[config.mk]
export PLATFORM = asap7
export DESIGN_NAME = addend_align_stage
export DESIGN_NICKNAME = d
export VERILOG_FILES = /design/src/rtl/maf_pkg.sv /design/src/rtl/align_shift_sticky.sv /design/src/rtl/addend_align_stage.sv
export SDC_FILE = /design/constraint.sdc
export NUM_CORES = 1
export LEC_CHECK = 0
export ABC_CLOCK_PERIOD_IN_PS = 580
export BUFFER_PORTS_ARGS = -buffer_cell BUFx2_ASAP7_75t_R
export CAP_MARGIN = 10
export CORE_UTILIZATION = 50
export CORNER = BC
export CTS_BUF_LIST = BUFx4_ASAP7_75t_R
export CTS_CLUSTER_SIZE = 30
export DETAILED_ROUTE_END_ITERATION = 6
export PLACE_DENSITY = 0.8
export SLEW_MARGIN = 40
export SYNTH_ARGS = -nofsm -noshare
export SYNTH_HDL_FRONTEND = slang
export SYNTH_SLANG_ARGS = --single-unit
[constraint.sdc]
# times in ps, capacitances in fF
create_clock -name clk -period 580 [get_ports clk]
set_input_delay 29 -clock clk [delete_from_list [all_inputs] [get_ports clk]]
set_output_delay 29 -clock clk [all_outputs]
set_load 2 [all_outputs]
[src/rtl/maf_pkg.sv]
// Shared sizing helpers for the MAF datapath: alignment window, shift width, exponent bias.
package maf_pkg;

    // Product-aligned window width: 3*m + 2 bits.
    function automatic int unsigned win_width(input int unsigned size_mantissa);
        return 3 * size_mantissa + 2;
    endfunction

    // Width of a shift amount that can reach the full window (0..W inclusive).
    function automatic int unsigned sh_width(input int unsigned size_mantissa);
        return $clog2(3 * size_mantissa + 3);
    endfunction

    function automatic int unsigned exp_bias(input int unsigned size_exponent);
        return (2 ** (size_exponent - 1)) - 1;
    endfunction

endpackage

[src/rtl/align_shift_sticky.sv]
// Combinational right shift of the W-bit window, with OR of every bit pushed below it.
module align_shift_sticky #(
    parameter int unsigned W   = 74,
    parameter int unsigned SHW = 7
) (
    input  logic [W-1:0]   din,
    input  logic [SHW-1:0] sh,
    output logic [W-1:0]   dout,
    output logic           sticky
);

    logic [2*W-1:0] wide;

    // The lower half catches whatever falls out of the window; sh <= W by construction.
    always_comb begin
        wide   = {din, {W{1'b0}}} >> sh;
        dout   = wide[2*W-1:W];
        sticky = |wide[W-1:0];
    end

endmodule

[src/rtl/addend_align_stage.sv]
// Addend alignment stage: exponent difference, shift clamp and result exponent in stage 1,
// barrel shift plus sticky in stage 2, with valid/ready flow control.
module addend_align_stage
    import maf_pkg::*;
#(
    parameter int unsigned size_exponent = 8,
    parameter int unsigned size_mantissa = 24
) (
    input  logic                                      clk,
    input  logic                                      rst_n,
    input  logic                                      in_valid,
    output logic                                      in_ready,
    input  logic [size_exponent:0]                    exp_ab,
    input  logic [size_exponent-1:0]                  exp_c,
    input  logic [size_mantissa-1:0]                  mant_c,
    input  logic                                      sign_c,
    output logic                                      out_valid,
    input  logic                                      out_ready,
    output logic [win_width(size_mantissa)-1:0]       aligned_c,
    output logic                                      sticky_c,
    output logic [size_exponent:0]                    exp_res,
    output logic                                      product_gt,
    output logic                                      c_dominant,
    output logic                                      sign_out
);

    localparam int unsigned W   = win_width(size_mantissa);
    localparam int unsigned SHW = sh_width(size_mantissa);
    localparam int unsigned DW  = size_exponent + 3;
    localparam int unsigned RW  = ((DW > SHW + 1) ? DW : SHW + 1) + 1;

    localparam logic signed [RW-1:0] M_PLUS_2 = RW'(size_mantissa + 2);
    localparam logic signed [RW-1:0] W_MAX    = RW'(W);

    logic en1;
    logic en2;

    logic signed [DW-1:0]  diff;
    logic signed [RW-1:0]  raw;
    logic [SHW-1:0]        sh_next;
    logic                  gt_next;
    logic                  cdom_next;
    logic [size_exponent:0] exp_next;

    logic                     s1_valid;
    logic [SHW-1:0]           s1_sh;
    logic [size_exponent:0]   s1_exp;
    logic [size_mantissa-1:0] s1_mant;
    logic                     s1_sign;
    logic                     s1_gt;
    logic                     s1_cdom;

    logic [W-1:0] shifted;
    logic         sticky_next;

    always_comb begin
        en2      = !out_valid || out_ready;
        en1      = !s1_valid || en2;
        in_ready = en1;
    end

    always_comb begin
        diff      = $signed({2'b00, exp_ab}) - $signed({3'b000, exp_c});
        raw       = $signed({{(RW - DW){diff[DW-1]}}, diff}) + M_PLUS_2;
        cdom_next = raw < 0;
        gt_next   = {1'b0, exp_c} < exp_ab;
        exp_next  = gt_next ? exp_ab : {1'b0, exp_c};
        if (cdom_next)
            sh_next = '0;
        else if (raw > W_MAX)
            sh_next = SHW'(W);
        else
            sh_next = raw[SHW-1:0];
    end

    always_ff @(posedge clk) begin
        if (!rst_n) begin
            s1_valid <= 1'b0;
            s1_sh    <= '0;
            s1_exp   <= '0;
            s1_mant  <= '0;
            s1_sign  <= 1'b0;
            s1_gt    <= 1'b0;
            s1_cdom  <= 1'b0;
        end else if (en1) begin
            s1_valid <= in_valid;
            if (in_valid) begin
                s1_sh   <= sh_next;
                s1_exp  <= exp_next;
                s1_mant <= mant_c;
                s1_sign <= sign_c;
                s1_gt   <= gt_next;
                s1_cdom <= cdom_next;
            end
        end
    end

    align_shift_sticky #(
        .W   (W),
        .SHW (SHW)
    ) u_align_shift_sticky (
        .din    ({s1_mant, {(2 * size_mantissa + 2){1'b0}}}),
        .sh     (s1_sh),
        .dout   (shifted),
        .sticky (sticky_next)
    );

    // Payload only loads with a real item so a stalled or idle output never changes.
    always_ff @(posedge clk) begin
        if (!rst_n) begin
            out_valid  <= 1'b0;
            aligned_c  <= '0;
            sticky_c   <= 1'b0;
            exp_res    <= '0;
            product_gt <= 1'b0;
            c_dominant <= 1'b0;
            sign_out   <= 1'b0;
        end else if (en2) begin
            out_valid <= s1_valid;
            if (s1_valid) begin
                aligned_c  <= shifted;
                sticky_c   <= sticky_next;
                exp_res    <= s1_exp;
                product_gt <= s1_gt;
                c_dominant <= s1_cdom;
                sign_out   <= s1_sign;
            end
        end
    end

endmodule

[asap7_excerpts/config.mk]
# From asap7/config.mk (excerpt)
# The design's config.mk overrides what is set with ?=.
export DONT_USE_CELLS          = *x1p*_ASAP7* *xp*_ASAP7*
export DONT_USE_CELLS          += SDF* ICG*
export PLACE_DENSITY ?= 0.60
export MIN_ROUTING_LAYER       ?= M2
export MIN_CLK_ROUTING_LAYER   ?= M4
export MAX_ROUTING_LAYER       ?= M7
[asap7_excerpts/tech.lef]
# From asap7/lef/asap7_tech_1x_201209.lef (excerpt)
LAYER M1
  TYPE ROUTING ;
  DIRECTION VERTICAL ;
  PITCH 0.036 ;
  WIDTH 0.018 ;
END M1
LAYER M2
  TYPE ROUTING ;
  DIRECTION HORIZONTAL ;
  WIDTH 0.018 ;
  PITCH 0.045 0.036 ;
END M2
LAYER M3
  TYPE ROUTING ;
  DIRECTION VERTICAL ;
  PITCH 0.036 ;
  WIDTH 0.018 ;
END M3
LAYER M4
  TYPE ROUTING ;
  DIRECTION HORIZONTAL ;
  PITCH 0.048 ;
  WIDTH 0.024 ;
END M4
LAYER M5
  TYPE ROUTING ;
  DIRECTION VERTICAL ;
  PITCH 0.048 ;
  WIDTH 0.024 ;
END M5
LAYER M6
  TYPE ROUTING ;
  DIRECTION HORIZONTAL ;
  PITCH 0.064 ;
  WIDTH 0.032 ;
END M6
LAYER M7
  TYPE ROUTING ;
  DIRECTION VERTICAL ;
  PITCH 0.064 ;
  WIDTH 0.032 ;
  TYPE ROUTING ;
  DIRECTION VERTICAL ;
END M7
# From asap7/lef/asap7sc7p5t_28_R_1x_220121a.lef (excerpt)
SITE asap7sc7p5t
  CLASS CORE ;
  SIZE 0.054 BY 0.270 ;
END asap7sc7p5t
[asap7_excerpts/setRC.tcl]
# From asap7/setRC.tcl (excerpt)
# Resistance in kohm and capacitance in fF, per um of wire. Final timing uses extracted values instead.
set_layer_rc -layer M2 -resistance 4.62311E-02 -capacitance 1.84542E-01
set_layer_rc -layer M3 -resistance 3.63251E-02 -capacitance 1.53955E-01
set_layer_rc -layer M4 -resistance 2.03083E-02 -capacitance 1.89434E-01
set_layer_rc -layer M5 -resistance 1.93005E-02 -capacitance 1.71593E-01
set_layer_rc -layer M6 -resistance 1.18619E-02 -capacitance 1.76146E-01
set_layer_rc -layer M7 -resistance 1.25311E-02 -capacitance 1.47030E-01
set_wire_rc -signal -resistance 3.23151E-02 -capacitance 1.73323E-01
set_wire_rc -clock -resistance 5.13971E-02 -capacitance 1.44549E-01
[asap7_excerpts/cells.lib]
/* Excerpt of the cell library that the flow read, with its values unchanged. Cells: for some kinds
   of gate, the type with the most total area after synthesis (run 1). It also covers part of the
   worst setup path after synthesis (run 1). Some of that path's arcs have their delay table, with
   only the index points near the path's slews and loads. Where several tables fit an arc's edges,
   the slowest sets its delay; tables that set no delay on this path are left out. Units and nominal
   conditions, the same in each file, are given once. Other cells, attributes and tables are
   omitted. */
/* asap7/lib/NLDM/asap7sc7p5t_AO_RVT_FF_nldm_211120.lib.gz */
library (asap7sc7p5t_AO_RVT_FF_nldm_211120) {
  delay_model : table_lookup;
  capacitive_load_unit (1,ff);
  leakage_power_unit : "1pW";
  time_unit : "1ps";
  voltage_unit : "1V";
  nom_temperature : 0;
  nom_voltage : 0.77;
  operating_conditions (PVT_0P77V_0C) {
    process : 1;
    temperature : 0;
    voltage : 0.77;
  }
  lu_table_template (delay_template_7x7_x1) {
    variable_1 : input_net_transition;
    variable_2 : total_output_net_capacitance;
  }
  cell (AO21x1_ASAP7_75t_R) {
    area : 0.08748;
    leakage_power () {
      value : 82.0151;
    }
    pin (Y) {
      direction : output;
      function : "(A1 * A2) + (B)";
      max_capacitance : 46.08;
    }
    pin (A1) {
      direction : input;
      capacitance : 0.620008;
    }
    pin (A2) {
      direction : input;
      capacitance : 0.634173;
    }
    pin (B) {
      direction : input;
      capacitance : 0.634463;
    }
  }
  cell (AO32x1_ASAP7_75t_R) {
    area : 0.11664;
    pin (Y) {
      direction : output;
      function : "(A1 * A2 * A3) + (B1 * B2)";
      max_capacitance : 46.08;
      timing () {
        related_pin : "B1";
        timing_sense : positive_unate;
        timing_type : combinational;
        when : "(A1 * A2 * !A3 * B2)";
        cell_fall (delay_template_7x7_x1) {
          index_1 ("10, 20");
          index_2 ("0.72, 1.44, 2.88");
          values ( \
            "21.7358, 24.1981, 28.2935", \
            "24.8288, 27.2882, 31.3918" \
          );
        }
      }
    }
    pin (A1) {
      direction : input;
      capacitance : 0.555933;
    }
    pin (A2) {
      direction : input;
      capacitance : 0.469737;
    }
    pin (A3) {
      direction : input;
      capacitance : 0.517448;
    }
    pin (B1) {
      direction : input;
      capacitance : 0.485909;
    }
    pin (B2) {
      direction : input;
      capacitance : 0.443089;
    }
  }
}
/* asap7/lib/NLDM/asap7sc7p5t_INVBUF_RVT_FF_nldm_220122.lib.gz */
library (asap7sc7p5t_INVBUF_RVT_FF_nldm_211120) {
  lu_table_template (delay_template_7x7_x1) {
    variable_1 : input_net_transition;
    variable_2 : total_output_net_capacitance;
  }
  cell (BUFx6f_ASAP7_75t_R) {
    area : 0.1458;
    pin (Y) {
      direction : output;
      function : "A";
      max_capacitance : 184.32;
      timing () {
        related_pin : "A";
        timing_sense : positive_unate;
        timing_type : combinational;
        cell_fall (delay_template_7x7_x1) {
          index_1 ("10, 20, 40");
          index_2 ("2.88, 5.76, 11.52");
          values ( \
            "13.3651, 14.9841, 17.745", \
            "16.4406, 18.0847, 20.795", \
            "20.8547, 22.59, 25.426" \
          );
        }
      }
    }
    pin (A) {
      direction : input;
      capacitance : 1.33316;
    }
  }
  cell (INVx1_ASAP7_75t_R) {
    area : 0.04374;
    leakage_power () {
      value : 32.6162;
    }
    pin (Y) {
      direction : output;
      function : "!A";
      max_capacitance : 46.08;
    }
    pin (A) {
      direction : input;
      capacitance : 0.683716;
    }
  }
}
/* asap7/lib/NLDM/asap7sc7p5t_OA_RVT_FF_nldm_211120.lib.gz */
library (asap7sc7p5t_OA_RVT_FF_nldm_211120) {
  lu_table_template (delay_template_7x7_x1) {
    variable_1 : input_net_transition;
    variable_2 : total_output_net_capacitance;
  }
  cell (OA211x2_ASAP7_75t_R) {
    area : 0.11664;
    leakage_power () {
      value : 109.87;
    }
    pin (Y) {
      direction : output;
      function : "(A1 * B * C) + (A2 * B * C)";
      max_capacitance : 92.16;
    }
    pin (A1) {
      direction : input;
      capacitance : 0.541166;
    }
    pin (A2) {
      direction : input;
      capacitance : 0.570419;
    }
    pin (B) {
      direction : input;
      capacitance : 0.437017;
    }
    pin (C) {
      direction : input;
      capacitance : 0.447261;
    }
  }
  cell (OA21x2_ASAP7_75t_R) {
    area : 0.10206;
    pin (Y) {
      direction : output;
      function : "(A1 * B) + (A2 * B)";
      max_capacitance : 92.16;
      timing () {
        related_pin : "A2";
        timing_sense : positive_unate;
        timing_type : combinational;
        cell_fall (delay_template_7x7_x1) {
          index_1 ("5, 10, 20");
          index_2 ("1.44, 2.88, 5.76");
          values ( \
            "16.8908, 19.3758, 23.4994", \
            "18.2879, 20.7219, 24.8418", \
            "21.2878, 23.7336, 27.8441" \
          );
        }
      }
    }
    pin (A1) {
      direction : input;
      capacitance : 0.618357;
    }
    pin (A2) {
      direction : input;
      capacitance : 0.64849;
    }
    pin (B) {
      direction : input;
      capacitance : 0.636321;
    }
  }
}
/* asap7/lib/NLDM/asap7sc7p5t_SIMPLE_RVT_FF_nldm_211120.lib.gz */
library (asap7sc7p5t_SIMPLE_RVT_FF_nldm_250407) {
  lu_table_template (delay_template_7x7) {
    variable_1 : input_net_transition;
    variable_2 : total_output_net_capacitance;
  }
  cell (AND2x2_ASAP7_75t_R) {
    area : 0.08748;
    cell_leakage_power : 91.3895;
    leakage_power () {
      value : 91.3895;
    }
    pin (Y) {
      direction : output;
      function : "(A * B)";
      max_capacitance : 92.16;
    }
    pin (A) {
      direction : input;
      capacitance : 0.565527;
    }
    pin (B) {
      direction : input;
      capacitance : 0.577011;
    }
  }
  cell (OR4x1_ASAP7_75t_R) {
    area : 0.10206;
    pin (Y) {
      direction : output;
      function : "(A) + (B) + (C) + (D)";
      max_capacitance : 46.08;
      timing () {
        related_pin : "B";
        timing_sense : positive_unate;
        timing_type : combinational;
        cell_fall (delay_template_7x7) {
          index_1 ("5, 10, 20");
          index_2 ("0.72, 1.44");
          values ( \
            "23.7375, 26.6206", \
            "24.6858, 27.5613", \
            "26.8262, 29.6945" \
          );
        }
      }
    }
    pin (A) {
      direction : input;
      capacitance : 0.65693;
    }
    pin (B) {
      direction : input;
      capacitance : 0.613645;
    }
    pin (C) {
      direction : input;
      capacitance : 0.612334;
    }
    pin (D) {
      direction : input;
      capacitance : 0.630443;
    }
  }
}
/* asap7/lib/NLDM/asap7sc7p5t_SEQ_RVT_FF_nldm_220123.lib */
library (asap7sc7p5t_SEQ_RVT_FF_nldm_220123) {
  lu_table_template (delay_template_7x7) {
    variable_1 : input_net_transition;
    variable_2 : total_output_net_capacitance;
  }
  cell (DFFHQNx1_ASAP7_75t_R) {
    area : 0.2916;
    leakage_power () {
      value : 150.698;
    }
    pin (QN) {
      direction : output;
      function : "IQN";
      max_capacitance : 46.08;
      timing () {
        related_pin : "CLK";
        timing_sense : non_unate;
        timing_type : rising_edge;
        cell_fall (delay_template_7x7) {
          index_1 ("5, 10");
          index_2 ("2.88, 5.76");
          values ( \
            "41.5655, 50.4255", \
            "43.095, 51.954" \
          );
        }
      }
    }
    pin (CLK) {
      direction : input;
      capacitance : 0.52201;
    }
    pin (D) {
      direction : input;
      capacitance : 0.62135;
    }
    ff (IQN,IQNN) {
      clocked_on : "CLK";
      next_state : "!D";
    }
  }
}
After elaboration in Yosys (flattened, before gate mapping)
Cells that the tools add are included.

$add $sub $neg: 2. Order comparisons: 3. Shift operators: 1. Mux-type cells: 3. Reductions and logical operators: 7.

Operator list (number): $shr A148 B7 Y148 (1); $reduce_or A74 Y1 (1); $mux W7 (2); $add A10 B6 Y11 const B (1); $gt A11 B8 Y1 const B (1); $lt A11 B1 Y1 const B (1); $sub A9 B8 Y10 (1); $lt A8 B9 Y1 (1); $mux W9 (1); $reduce_and A2 Y1 (2); $logic_not A1 Y1 (2); $logic_or A1 B1 Y1 (2).

Bits in registers: 132. Input port bits: 46. Output and inout port bits: 89. Word-level logic and storage cells: 30.

Longest topological paths before layout
Gate-level depths: netlist (run 1).

Word-level depth: 5. Depth in mapped cells: 15. Mapped depth without buffers: 13.

Cells and area by module
Synthesis (run 1) repeated with hierarchy kept, for this count alone.

Cells, all modules: 1974. Area, all modules: 218.204 µm².

By module, submodules not included: align_shift_sticky (times used 1, cells each 1268, area each 128.975 µm², sequential area each 0.000 µm²); addend_align_stage (times used 1, cells each 706, area each 89.230 µm², sequential area each 38.491 µm²).

Worst setup path after synthesis (run 1)
OpenSTA, ideal clock, no wires.

Path type: reg-to-reg. Start point: register s1_sh[1]. End point: register sticky_c. Arrival: 302.3 ps. Required time: 570.8 ps. Path slack: 268.5 ps. Cell stages (with the launch flop): 12. Buffers on the path: 2. Cells stage by stage: DFFHQNx1 > BUFx6f > BUFx6f > OA21x2 > AO22x1 > AO221x1 > AO221x1 > AO32x1 > OR5x1 > OR4x1 > OR4x1 > AO32x1.

Word-level cells in the longest chain between the ends: 2.

RTL lines: start, declared (line addend_align_stage.sv:46) `logic [SHW-1:0] s1_sh;`; start signal, assigned (line addend_align_stage.sv:88) `s1_sh <= sh_next;`; $shr A148 B7 Y148 (line align_shift_sticky.sv:16) `wide = {din, {W{1'b0}}} >> sh;`; $reduce_or A74 Y1 (line align_shift_sticky.sv:18) `sticky = |wide[W-1:0];`; end signal, assigned (line addend_align_stage.sv:122) `sticky_c <= sticky_next;`; end, declared (line addend_align_stage.sv:20) `output logic sticky_c,`.

No other way between the ends. A chain may end at the register's enable or synchronous reset.

Worst setup path in the final report (run 1)
Start point: register s1_sh[3]. End point: register sticky_c.

The elaborated chain is that of the path after synthesis.

Use of the excerpt's cells after synthesis (run 1)
Instances and area: DFFHQNx1 (number 132, area of all instances 38.491 µm²); OA211x2 (number 104, area of all instances 12.131 µm²); AND2x2 (number 112, area of all instances 9.798 µm²); AO21x1 (number 85, area of all instances 7.436 µm²); AO32x1 (number 56, area of all instances 6.532 µm²); INVx1 (number 143, area of all instances 6.255 µm²); OA21x2 (number 61, area of all instances 6.226 µm²); OR4x1 (number 8, area of all instances 0.816 µm²); BUFx6f (number 4, area of all instances 0.583 µm²); types not in the excerpt (33) (number 423, area of all instances 46.277 µm²); all cells (number 1128, area of all instances 134.544 µm²).

Cell delays on the worst setup path before layout (run 1)
OpenSTA, ideal clock, no wires.

Path type: reg-to-reg. Launch clock arrival: 0.0 ps.

Arc by arc: DFFHQNx1 (arc CLK->QN, edge in and out rise->fall, slew at the input 0.0 ps, fanout 5, load capacitance 4.50 fF, arc delay 45.0 ps, arrival at the output 45.0 ps); BUFx6f (arc A->Y, edge in and out fall->fall, slew at the input 32.3 ps, fanout 10, load capacitance 11.30 fF, arc delay 23.5 ps, arrival at the output 68.5 ps); BUFx6f (arc A->Y, edge in and out fall->fall, slew at the input 13.7 ps, fanout 10, load capacitance 6.56 fF, arc delay 16.5 ps, arrival at the output 85.1 ps); OA21x2 (arc A2->Y, edge in and out fall->fall, slew at the input 9.1 ps, fanout 4, load capacitance 2.65 fF, arc delay 20.1 ps, arrival at the output 105.2 ps); AO22x1 (arc B1->Y, edge in and out fall->fall, slew at the input 11.1 ps, fanout 1, load capacitance 0.53 fF, arc delay 19.0 ps, arrival at the output 124.2 ps); AO221x1 (arc C->Y, edge in and out fall->fall, slew at the input 7.3 ps, fanout 4, load capacitance 2.64 fF, arc delay 27.6 ps, arrival at the output 151.9 ps); AO221x1 (arc A2->Y, edge in and out fall->fall, slew at the input 18.3 ps, fanout 3, load capacitance 1.61 fF, arc delay 26.7 ps, arrival at the output 178.6 ps); AO32x1 (arc B1->Y, edge in and out fall->fall, slew at the input 13.3 ps, fanout 2, load capacitance 0.99 fF, arc delay 23.7 ps, arrival at the output 202.2 ps); OR5x1 (arc C->Y, edge in and out fall->fall, slew at the input 10.0 ps, fanout 1, load capacitance 0.61 fF, arc delay 30.2 ps, arrival at the output 232.4 ps); OR4x1 (arc C->Y, edge in and out fall->fall, slew at the input 10.7 ps, fanout 1, load capacitance 0.61 fF, arc delay 25.6 ps, arrival at the output 258.1 ps); OR4x1 (arc B->Y, edge in and out fall->fall, slew at the input 9.4 ps, fanout 1, load capacitance 0.47 fF, arc delay 23.6 ps, arrival at the output 281.6 ps); AO32x1 (arc A2->Y, edge in and out fall->fall, slew at the input 8.6 ps, fanout 1, load capacitance 0.62 fF, arc delay 20.7 ps, arrival at the output 302.3 ps).

Arrival: 302.3 ps. Required time: 570.8 ps. Path slack: 268.5 ps.

==> impl_metrics.csv, run 1 <==
group,metric,value,unit
pwr,p_switching,0.359,mW
synthesis,synth.area.top_cells,"DFFHQNx1, OA211x2, AND2x2, AO21x1, AO32x1",
route,via_count,11552,
floorplanning,core,265,um2
worst_setup_path,start_kind,"register",
floorplanning,boundaryPins,135,
place,dp_hpwl,2480,um
run_status,status,"complete, no violations",
cells_and_area,fin_nets,1298,
route,m4_length,460,um
sta,tightest_slew,179,ps
place,gp_congestion,0.645,
route,drt_pre_antenna_iters,4,
worst_setup_path,timing.rr.end,"sticky_c",
worst_setup_path,cp.depth,11,
synthesis,synth.distinct_cells,42,
place,dp_slack,170,ps
worst_setup_path,crit_family,"compound AO/OA/AOI/OAI gates",
clock_tree,clock_latency,58,ps
sta,period_needed,420,ps
sta,hold_viol,0,
route,viasPerCell,8.35,
sta,hold_slack,2.68,ps
synthesis,yosysMostFrequentCell,"INVx1",
worst_setup_path,r2r_cells,11,
route,drc,0,
sta,relSlewSlack,44.1,%
clock_tree,cts_root_buf,"BUFx4",
worst_setup_path,r2r_start,"s1_sh[3]",
pwr,p_comb_share,37.6,%
worst_setup_path,cp_max_fo,32,
floorplanning,dieArea,339,um2
place,io_buffers,134,
sta,fin_crit_sh,72.4,%
sta,fin_tns_setup,0,ps
clock_tree,tritoncts,"built",
route,postRouteAntennaNets,0,
synthesis,yosys.area.top_type,"DFFHQNx1",
synthesis,syn_nets,1175,
pwr,power_frac_seq,38.2,%
clock_tree,cts_made_buffers,17,
worst_setup_path,path_cells,"BUFx3 > INVx1 > AND2x2 > AO22x1 > AO221x1 > AO221x1 > AO32x1 > OR5x1 > OR4x1 > OR4x1 > AO32x1",
hold_path,hold_path_class,"input port to register",
synthesis,synthArstFlopShare,0,%
route,finalWirelength,3340,um
clock_tree,clkTransAtPathRegs,19,ps
grt,grt_overflow,0,
grt,grt_pass1_vias,9919,
cells_and_area,fin_cells,1384,
cells_and_area,final_layout_size_suffix_gt1_share,45.5,%
clock_tree,cts_buffer_depth,2,
route,m3WireLength,1530,um
worst_setup_path,slowest_stage,"INVx1",
clock_tree,postCtsSetupRepairBufs,0,
worst_setup_path,crit_buf_inv,2,
clock_tree,cts.sinks,132,
floorplanning,die_x,18.4,um
pwr,powerDensity,6660,nW/um2
worst_setup_path,worst-setup-path-type,"register to register",
cells_and_area,diodes,0,
synthesis,synth_seq_cells,132,
floorplanning,start_util,50.8,%
worst_setup_path,crit_required,636,ps
floorplanning,die_h,18.4,um
worst_setup_path,critPathCaptureType,"register",
pwr,p_int,0.631,mW
worst_setup_path,endpoint,"sticky_c",
pwr,p_leak,96.4,nW
run,cap_viol_max_count,0,
worst_setup_path,crit_start,"s1_sh[3]",
route,wire_per_inst,2.41,um
worst_setup_path,reg2reg_slack,160,ps
sta,fin_ws,160,ps
clock_tree,cts-resized-gates,0,
grt,grt_pass1_wl,5140,um
sta,final-setup-viol-count,0,
clock_tree,htreeDepth,4,
synthesis,yosys.area.top_type_share,28.6,%
synthesis,synthCells,1128,
pwr,swShare,36.3,%
sta,finClkSkew,4.91,ps
grt,grtUsageTotal,11.5,%
pwr,ir_worst_vdd,2.68,mV
worst_setup_path,slowest_delay,74,ps
route,drtIter0Drc,327,
sta,rsz0062_at_grt,"false",
place,dp.cells,1304,
synthesis,syn_area,135,um2
synthesis,yosys_warnings,1,
synthesis,postSynthAreaPerCell,0.119,um2
sta,slew_violations,0,
route,wirelength_m2,1210,um
worst_setup_path,worstPathArrival,476,ps
sta,fmax,2380,MHz
grt,grt_max_degree,73,
synthesis,ys.flop_type,"DFFHQNx1",
pwr,power.clock.fraction,24.2,%
synthesis,yosysSeqAreaShare,28.6,%
floorplanning,rows,60,
synthesis,synth_commonest_cells,"INVx1, DFFHQNx1, AND2x2",
cells_and_area,area_delta_synth_final,10.6,%
==> state kept, by name, summed over array words and instances, names as in the netlist, 7 cells and up <==
register,count
s1_exp,9
s1_sh,7
aligned_c,74
s1_mant,24
exp_res,9
==> cells in the final DEF (no fill, tap or decap), drive strengths merged, types with 6 or more instances in the layout <==
master  count
AOI21      10
AO21       85
AND2      112
AO221      23
BUF       212
AND3       28
DFFHQN    132
OA211     104
NOR2       13
OA21       61
INV       156
MAJ         6
AOI211      8
OR2        21
NAND2      67
OA31        7
AO22       45
XNOR2      12
OR3        39
OR4         8
OR5         7
AO32       56
==> cells by family after synthesis <==
kind of cell             after synthesis  share of synthesized area [%]
XOR/XNOR                              17                           2.03
AND/OR/NAND/NOR                      305                           20.4
AO/OA/AOI/OAI                        434                           38.5
flip-flops                           132                           28.6
adder cells (fa/ha/maj)                7                          0.737
buffers and inverters                233                           9.76
==> cell type report <==
cell class | count | area, um2
Clock buffer | 18 | 1.84
Tap cell | 120 | 3.50
Fill cell | 1447 | 116
Inverter | 143 | 6.25
Sequential cell | 132 | 38.5
Clock inverter | 14 | 1.49
Timing Repair Buffer | 194 | 14.3
Multi-Input combinational cell | 763 | 82.9
==> how the worst min path moves through the flow <==
stage	start	to	slack (ps)	cells after the start
global placement	s1_exp[6]	s1_exp[6]	42	1
detailed placement	s1_exp[1]	s1_exp[1]	41	1
finish	mant_c[6]	s1_mant[6]	3	3
floorplan	rst_n	s1_exp[1]	31	2
CTS	mant_c[12]	s1_mant[12]	0.01	3
global route	mant_c[18]	s1_mant[18]	0.04	3
==> power by group through the flow <==
stage	logic, mW	clock network (mW)	registers (mW)
floorplan	0.310	0	0.389
global placement	0.358	0	0.391
detailed placement	0.360	0	0.391
CTS	0.365	0.240	0.379
global route	0.384	0.250	0.379
finish	0.373	0.240	0.378
==> worst register-to-register path, delay by kind of cell, from the launching register on <==
family / cells / stage delay, ps
simple gates: 4 / 133
compound gates: 5 / 131
buf+inv: 2 / 117
flops: 1 / 38
==> per-stage QoR <==
step                      power (mW)  area, um2  util (%)
final                          0.991        149      56.1
after global routing            1.01        149      56.1
after CTS                      0.983        147      55.6
after detailed placement       0.751        142      53.6
after global placement         0.749        142      53.6
after floorplan                0.699        135         -
==> layer usage <==
metal  GRT usage [%]  part of all wire [%]
M7                 0                     0
M5              3.56                   4.1
M4              3.27                    14
M2              28.3                    36
M3              21.5                    46
M6                 0                     0
==> what timing repair did <==
action                     in CTS  in global routing
hold buffers                   29                 19
hold endpoints to repair       26                 19
setup endpoints to repair       0                  0
(Power assumes the default switching activity.)
==> run 2, diff against run 1 <==
Settings changed: ABC_CLOCK_PERIOD_IN_PS 580 to 370, PLACE_DENSITY 0.8 to 0.83.
Clock period 580 ps to 370 ps, I/O delays scaled along.
==> run 2 against run 1 <==
Worst hold slack better by 0.083 ps. Setup slack lost 130 ps. Non-clock buffer count grew 54. Clock-buffer cell count decreased by 1. Global-route usage rose by 0.42 points. Power is 64% higher. Clock power increased by 80%. Utilization increased by 2.5 points. Die area did not move. Sequential cell count did not move.
==> impl_metrics.csv, run 2 (synthesized netlist as in run 1, its figures left out) <==
group,metric,value,unit
clock_tree,htreeDepth,4,
hold_path,hold_path_class,"input port to register",
pwr,ir_worst_vdd,4.75,mV
route,viasPerCell,8.28,
clock_tree,tritoncts,"built",
worst_setup_path,critPathCaptureType,"register",
cells_and_area,diodes,0,
sta,rsz0062_at_grt,"false",
worst_setup_path,crit_buf_inv,1,
place,gp_congestion,0.662,
route,postRouteAntennaNets,0,
grt,grt_pass1_wl,5310,um
sta,tightest_slew,178,ps
pwr,power_frac_seq,36.4,%
sta,relSlewSlack,44.3,%
run,cap_viol_max_count,0,
route,drtIter0Drc,350,
worst_setup_path,crit_required,427,ps
worst_setup_path,crit_family,"simple AND/OR/NAND/NOR gates",
pwr,power.clock.fraction,26.5,%
sta,period_needed,337,ps
worst_setup_path,slowest_delay,49,ps
route,wire_per_inst,2.41,um
cells_and_area,regMostFlops,"aligned_c",
cells_and_area,top_regs,"aligned_c (74), s1_mant (24)",
sta,hold_viol,0,
clock_tree,cts-resized-gates,0,
sta,fin_crit_sh,91.2,%
route,m3WireLength,1640,um
clock_tree,cts_root_buf,"BUFx4",
pwr,p_switching,0.612,mW
worst_setup_path,cp_max_fo,40,
route,drc,0,
floorplanning,die_h,18.4,um
pwr,swShare,37.6,%
run_status,status,"complete, no violations",
place,dp_hpwl,2560,um
clock_tree,clock_latency,62,ps
grt,grt_overflow,0,
pwr,p_int,1.01,mW
place,dp_slack,40.9,ps
sta,fin_ws,32.6,ps
worst_setup_path,path_cells,"BUFx6f > NAND2x1 > OA211x2 > OR3x1 > AND3x1 > AO221x1 > AO32x1 > OR5x1 > OR4x1 > OR4x1 > AO32x1",
route,finalWirelength,3470,um
hold_path,min_from,"mant_c[0]",
floorplanning,die_x,18.4,um
floorplanning,dieArea,339,um2
sta,hold_slack,2.76,ps
cells_and_area,layout_commonest_cell,"BUFx2",
clock_tree,clkTransAtPathRegs,22,ps
sta,fin_tns_setup,0,ps
pwr,p_comb_share,37.1,%
worst_setup_path,worst-setup-path-type,"register to register",
worst_setup_path,start_kind,"register",
grt,grt_pass1_vias,10292,
floorplanning,rows,60,
grt,grtUsageTotal,11.9,%
cells_and_area,fin_nets,1352,
grt,grt_max_degree,83,
worst_setup_path,worstPathArrival,395,ps
route,via_count,11910,
route,m4_length,507,um
sta,slew_violations,0,
pwr,fin_total_pwr,1.63,mW
pwr,powerDensity,10500,nW/um2
worst_setup_path,r2r_start,"s1_sh[1]",
clock_tree,cts.sinks,132,
sta,fmax,2960,MHz
pwr,p_leak,101,nW
worst_setup_path,slowest_stage,"DFFHQNx2",
sta,final-setup-viol-count,0,
cells_and_area,area_delta_synth_final,15.6,%
route,drt_pre_antenna_iters,4,
clock_tree,cts_made_buffers,17,
cells_and_area,final_cell_mix,"BUFx2, INVx1, DFFHQNx1, AND2x2, OA211x2",
place,io_buffers,134,
floorplanning,core,265,um2
sta,finClkSkew,8.93,ps
worst_setup_path,crit_start,"s1_sh[1]",
cells_and_area,final_layout_size_suffix_gt1_share,47.7,%
floorplanning,boundaryPins,135,
floorplanning,start_util,50.8,%
cells_and_area,largest_reg_flops,74,
route,wirelength_m2,1190,um
clock_tree,cts_buffer_depth,2,
run 2: layer usage:
metal	GRT usage [%]	up-vias	part of all wire [%]
M7	0.116	-	0.087
M6	0.0181	2	0.12
M5	3.20	8	3.6
M4	3.73	156	15
M3	23.1	1128	47
M2	28.3	6164	34
M1	-	4452	-
run 2: final timing paths:
path              slack [ps]          to  depth (start not counted)
hold reg to reg           42   s1_exp[3]                          1
setup reg to reg          33    sticky_c                         11
setup / recovery          33    sticky_c                         11
hold / removal             3  s1_mant[0]                          4
run 2: stage by stage:
step	cells	util [%]	cell area (um2)
6_report	1438	58.7	155
5_1_grt	1438	58.7	155
4_1_cts	1415	58.0	154
3_5_place_dp	1315	54.1	143
3_3_place_gp	1315	54.1	143
2_1_floorplan	1128	-	135
run 2: power by group through the flow:
stage | Clock (mW) | Combinational [mW] | Sequential (mW)
6_report | 0.431 | 0.604 | 0.592
5_1_grt | 0.449 | 0.621 | 0.593
4_1_cts | 0.431 | 0.588 | 0.592
3_5_place_dp | 0 | 0.570 | 0.613
3_3_place_gp | 0 | 0.567 | 0.613
2_1_floorplan | 0 | 0.486 | 0.609
run 2: layout make-up:
type                            count  area [um2]
Clock buffer                       17        1.74
Tap cell                          120        3.50
Clock inverter                     15        3.75
Sequential cell                   132        38.5
Inverter                          143        6.25
Timing Repair Buffer              248        18.8
Fill cell                        1304         110
Multi-Input combinational cell    763        82.9
run 2: what timing repair did:
item / 4_1_cts / 5_1_grt
endpoints found under the hold margin: 36 / 23
endpoints found under the setup margin: 0 / 0
setup buffers: 0 / 0
hold buffers: 68 / 23
run 2: tightest hold or removal path, delay by kind of cell:
kind	cells	cell delay (ps)
AO/OA/AOI/OAI	1	21
buffers and inverters	3	35
==> run 3, diff against run 2 <==
Settings changed: CELL_PAD_IN_SITES_DETAIL_PLACEMENT from default to 0, CELL_PAD_IN_SITES_GLOBAL_PLACEMENT from default to 2, CORE_UTILIZATION 50 to 35, PLACE_DENSITY 0.83 to 0.89.
==> run 3 against run 2 <==
Sequential power is essentially flat. Largest power group unchanged. Setup slack lost 3.8 ps. Die area grew 38%. Fmax shrank 1.1%. Via count shrank 2.4%. Register-to-register slack lost 4 ps. Largest cell class unchanged.
==> impl_metrics.csv, run 3 (synthesized netlist as in run 1, its figures left out) <==
group,metric,value,unit
run_status,status,"complete, no violations",
worst_setup_path,start_kind,"register",
clock_tree,cts.sinks,132,
pwr,powerDensity,10100,nW/um2
route,drtIter0Drc,354,
pwr,ir_worst_vdd,2.85,mV
floorplanning,rows,72,
worst_setup_path,reg2reg_slack,29,ps
place,placed_area,144,um2
worst_setup_path,cp.depth,11,
clock_tree,clock_latency,57,ps
route,drt_pre_antenna_iters,4,
route,via_count,11621,
clock_tree,postCtsSetupRepairBufs,0,
floorplanning,core,380,um2
worst_setup_path,critPathCaptureType,"register",
sta,fin_ws,28.8,ps
cells_and_area,final_layout_size_suffix_gt1_share,46.9,%
worst_setup_path,r2r_start,"s1_sh[1]",
cells_and_area,largest_reg_flops,74,
cells_and_area,regMostFlops,"aligned_c",
worst_setup_path,crit_required,426,ps
grt,grt_pass1_vias,10073,
grt,grt_pass1_wl,5570,um
place,dp_hpwl,2880,um
clock_tree,cts_made_buffers,17,
sta,fin_crit_sh,92.2,%
worst_setup_path,slowest_delay,61,ps
sta,final-setup-viol-count,0,
place,io_buffers,134,
floorplanning,boundaryPins,135,
sta,fin_tns_setup,0,ps
route,viasPerCell,8.06,
cells_and_area,top_regs,"aligned_c (74), s1_mant (24)",
cells_and_area,fin_nets,1334,
worst_setup_path,worst-setup-path-type,"register to register",
grt,grt_overflow,0,
worst_setup_path,endpoint,"sticky_c",
clock_tree,clkTransAtPathRegs,18,ps
cells_and_area,fin_cells,1442,
worst_setup_path,crit_buf_inv,1,
floorplanning,dieArea,467,um2
cells_and_area,layout_commonest_cell,"BUFx2",
floorplanning,die_x,21.6,um
cells_and_area,area_delta_synth_final,13.5,%
pwr,fin_total_pwr,1.53,mW
sta,period_needed,341,ps
route,wire_per_inst,2.61,um
route,postRouteAntennaNets,0,
place,dp_slack,29.8,ps
clock_tree,tritoncts,"built",
worst_setup_path,crit_family,"simple AND/OR/NAND/NOR gates",
place,gp_congestion,0.649,
cells_and_area,nFillCells,1922,
grt,grtUsageTotal,9.55,%
sta,finClkSkew,4.07,ps
route,drc,0,
worst_setup_path,crit_start,"s1_sh[1]",
grt,grt_max_degree,73,
cells_and_area,final_cell_mix,"BUFx2, INVx1, DFFHQNx1, AND2x2, OA211x2",
floorplanning,die_h,21.6,um
worst_setup_path,worstPathArrival,398,ps
cells_and_area,diodes,0,
run,cap_viol_max_count,0,
worst_setup_path,slowest_stage,"DFFHQNx2",
worst_setup_path,timing.rr.end,"sticky_c",
clock_tree,cts_buffer_depth,2,
floorplanning,start_util,35.4,%
worst_setup_path,cp_max_fo,23,
route,finalWirelength,3770,um
sta,rsz0062_at_grt,"false",
sta,tightest_slew,178,ps
hold_path,hold_path_class,"input port to register",
pwr,p_leak,100,nW
cells_and_area,post-route-util,40.2,%
worst_setup_path,path_cells,"BUFx6f > NAND2x1 > OA211x2 > OR3x1 > AND3x1 > AO221x1 > AO32x1 > OR5x1 > OR4x1 > OR4x1 > AO32x1",
clock_tree,htreeDepth,4,
clock_tree,cts_root_buf,"BUFx4",
sta,fmax,2930,MHz
place,dp.cells,1339,
cells_and_area,design_area,153,um2
sta,hold_slack,2.92,ps
sta,slew_violations,0,
sta,hold_viol,0,
sta,relSlewSlack,44.4,%
worst_setup_path,r2r_cells,11,
## run 3: how the worst min path moves through the flow
stage | startpoint | slack [ps] | to | cells after the start
after floorplan | rst_n | 20 | s1_exp[1] | 2
after global placement | mant_c[0] | 41 | s1_mant[0] | 2
after detailed placement | mant_c[0] | 41 | s1_mant[0] | 2
after CTS | exp_c[6] | 0.09 | s1_exp[6] | 4
after global routing | mant_c[0] | 0.04 | s1_mant[0] | 4
final | exp_c[1] | 3 | s1_exp[1] | 4
## run 3: routing by layer
| metal | global-route usage (%) | routed length [um] |
|---|---|---|
| M2 | 23.2 | 1500 |
| M3 | 18.4 | 1760 |
| M4 | 2.71 | 382 |
| M5 | 2.17 | 125 |
| M6 | 0 | 0 |
| M7 | 0 | 0 |
## run 3: area by class of cell
| cell class | instances | area (um2) | area share (%) |
|---|---|---|---|
| Tap cell | 144 | 4.20 | 2.75 |
| Inverter | 143 | 6.25 | 4.10 |
| Clock inverter | 12 | 0.831 | 0.544 |
| Multi-Input combinational cell | 763 | 82.9 | 54.3 |
| Sequential cell | 132 | 38.5 | 25.2 |
| Timing Repair Buffer | 230 | 18.1 | 11.9 |
| Clock buffer | 18 | 1.84 | 1.20 |
## run 3: what timing repair did
item	4_1_cts	5_1_grt
endpoints found under the hold margin	36	7
hold buffers	64	7
setup endpoints to repair	0	0
resized for setup	0	0
## run 3: tightest hold or removal path, cell delays in order
cell	delay, ps
BUFx2	13
INVx1	11
OA211x2	22
AOI211x1	7
## run 3: report_power, final
part	leakage [nW]	total, mW	switching, mW	internal (mW)
registers	21.5	0.594	0.0188	0.575
clock network	1.91	0.334	0.204	0.129
logic	76.5	0.606	0.318	0.288
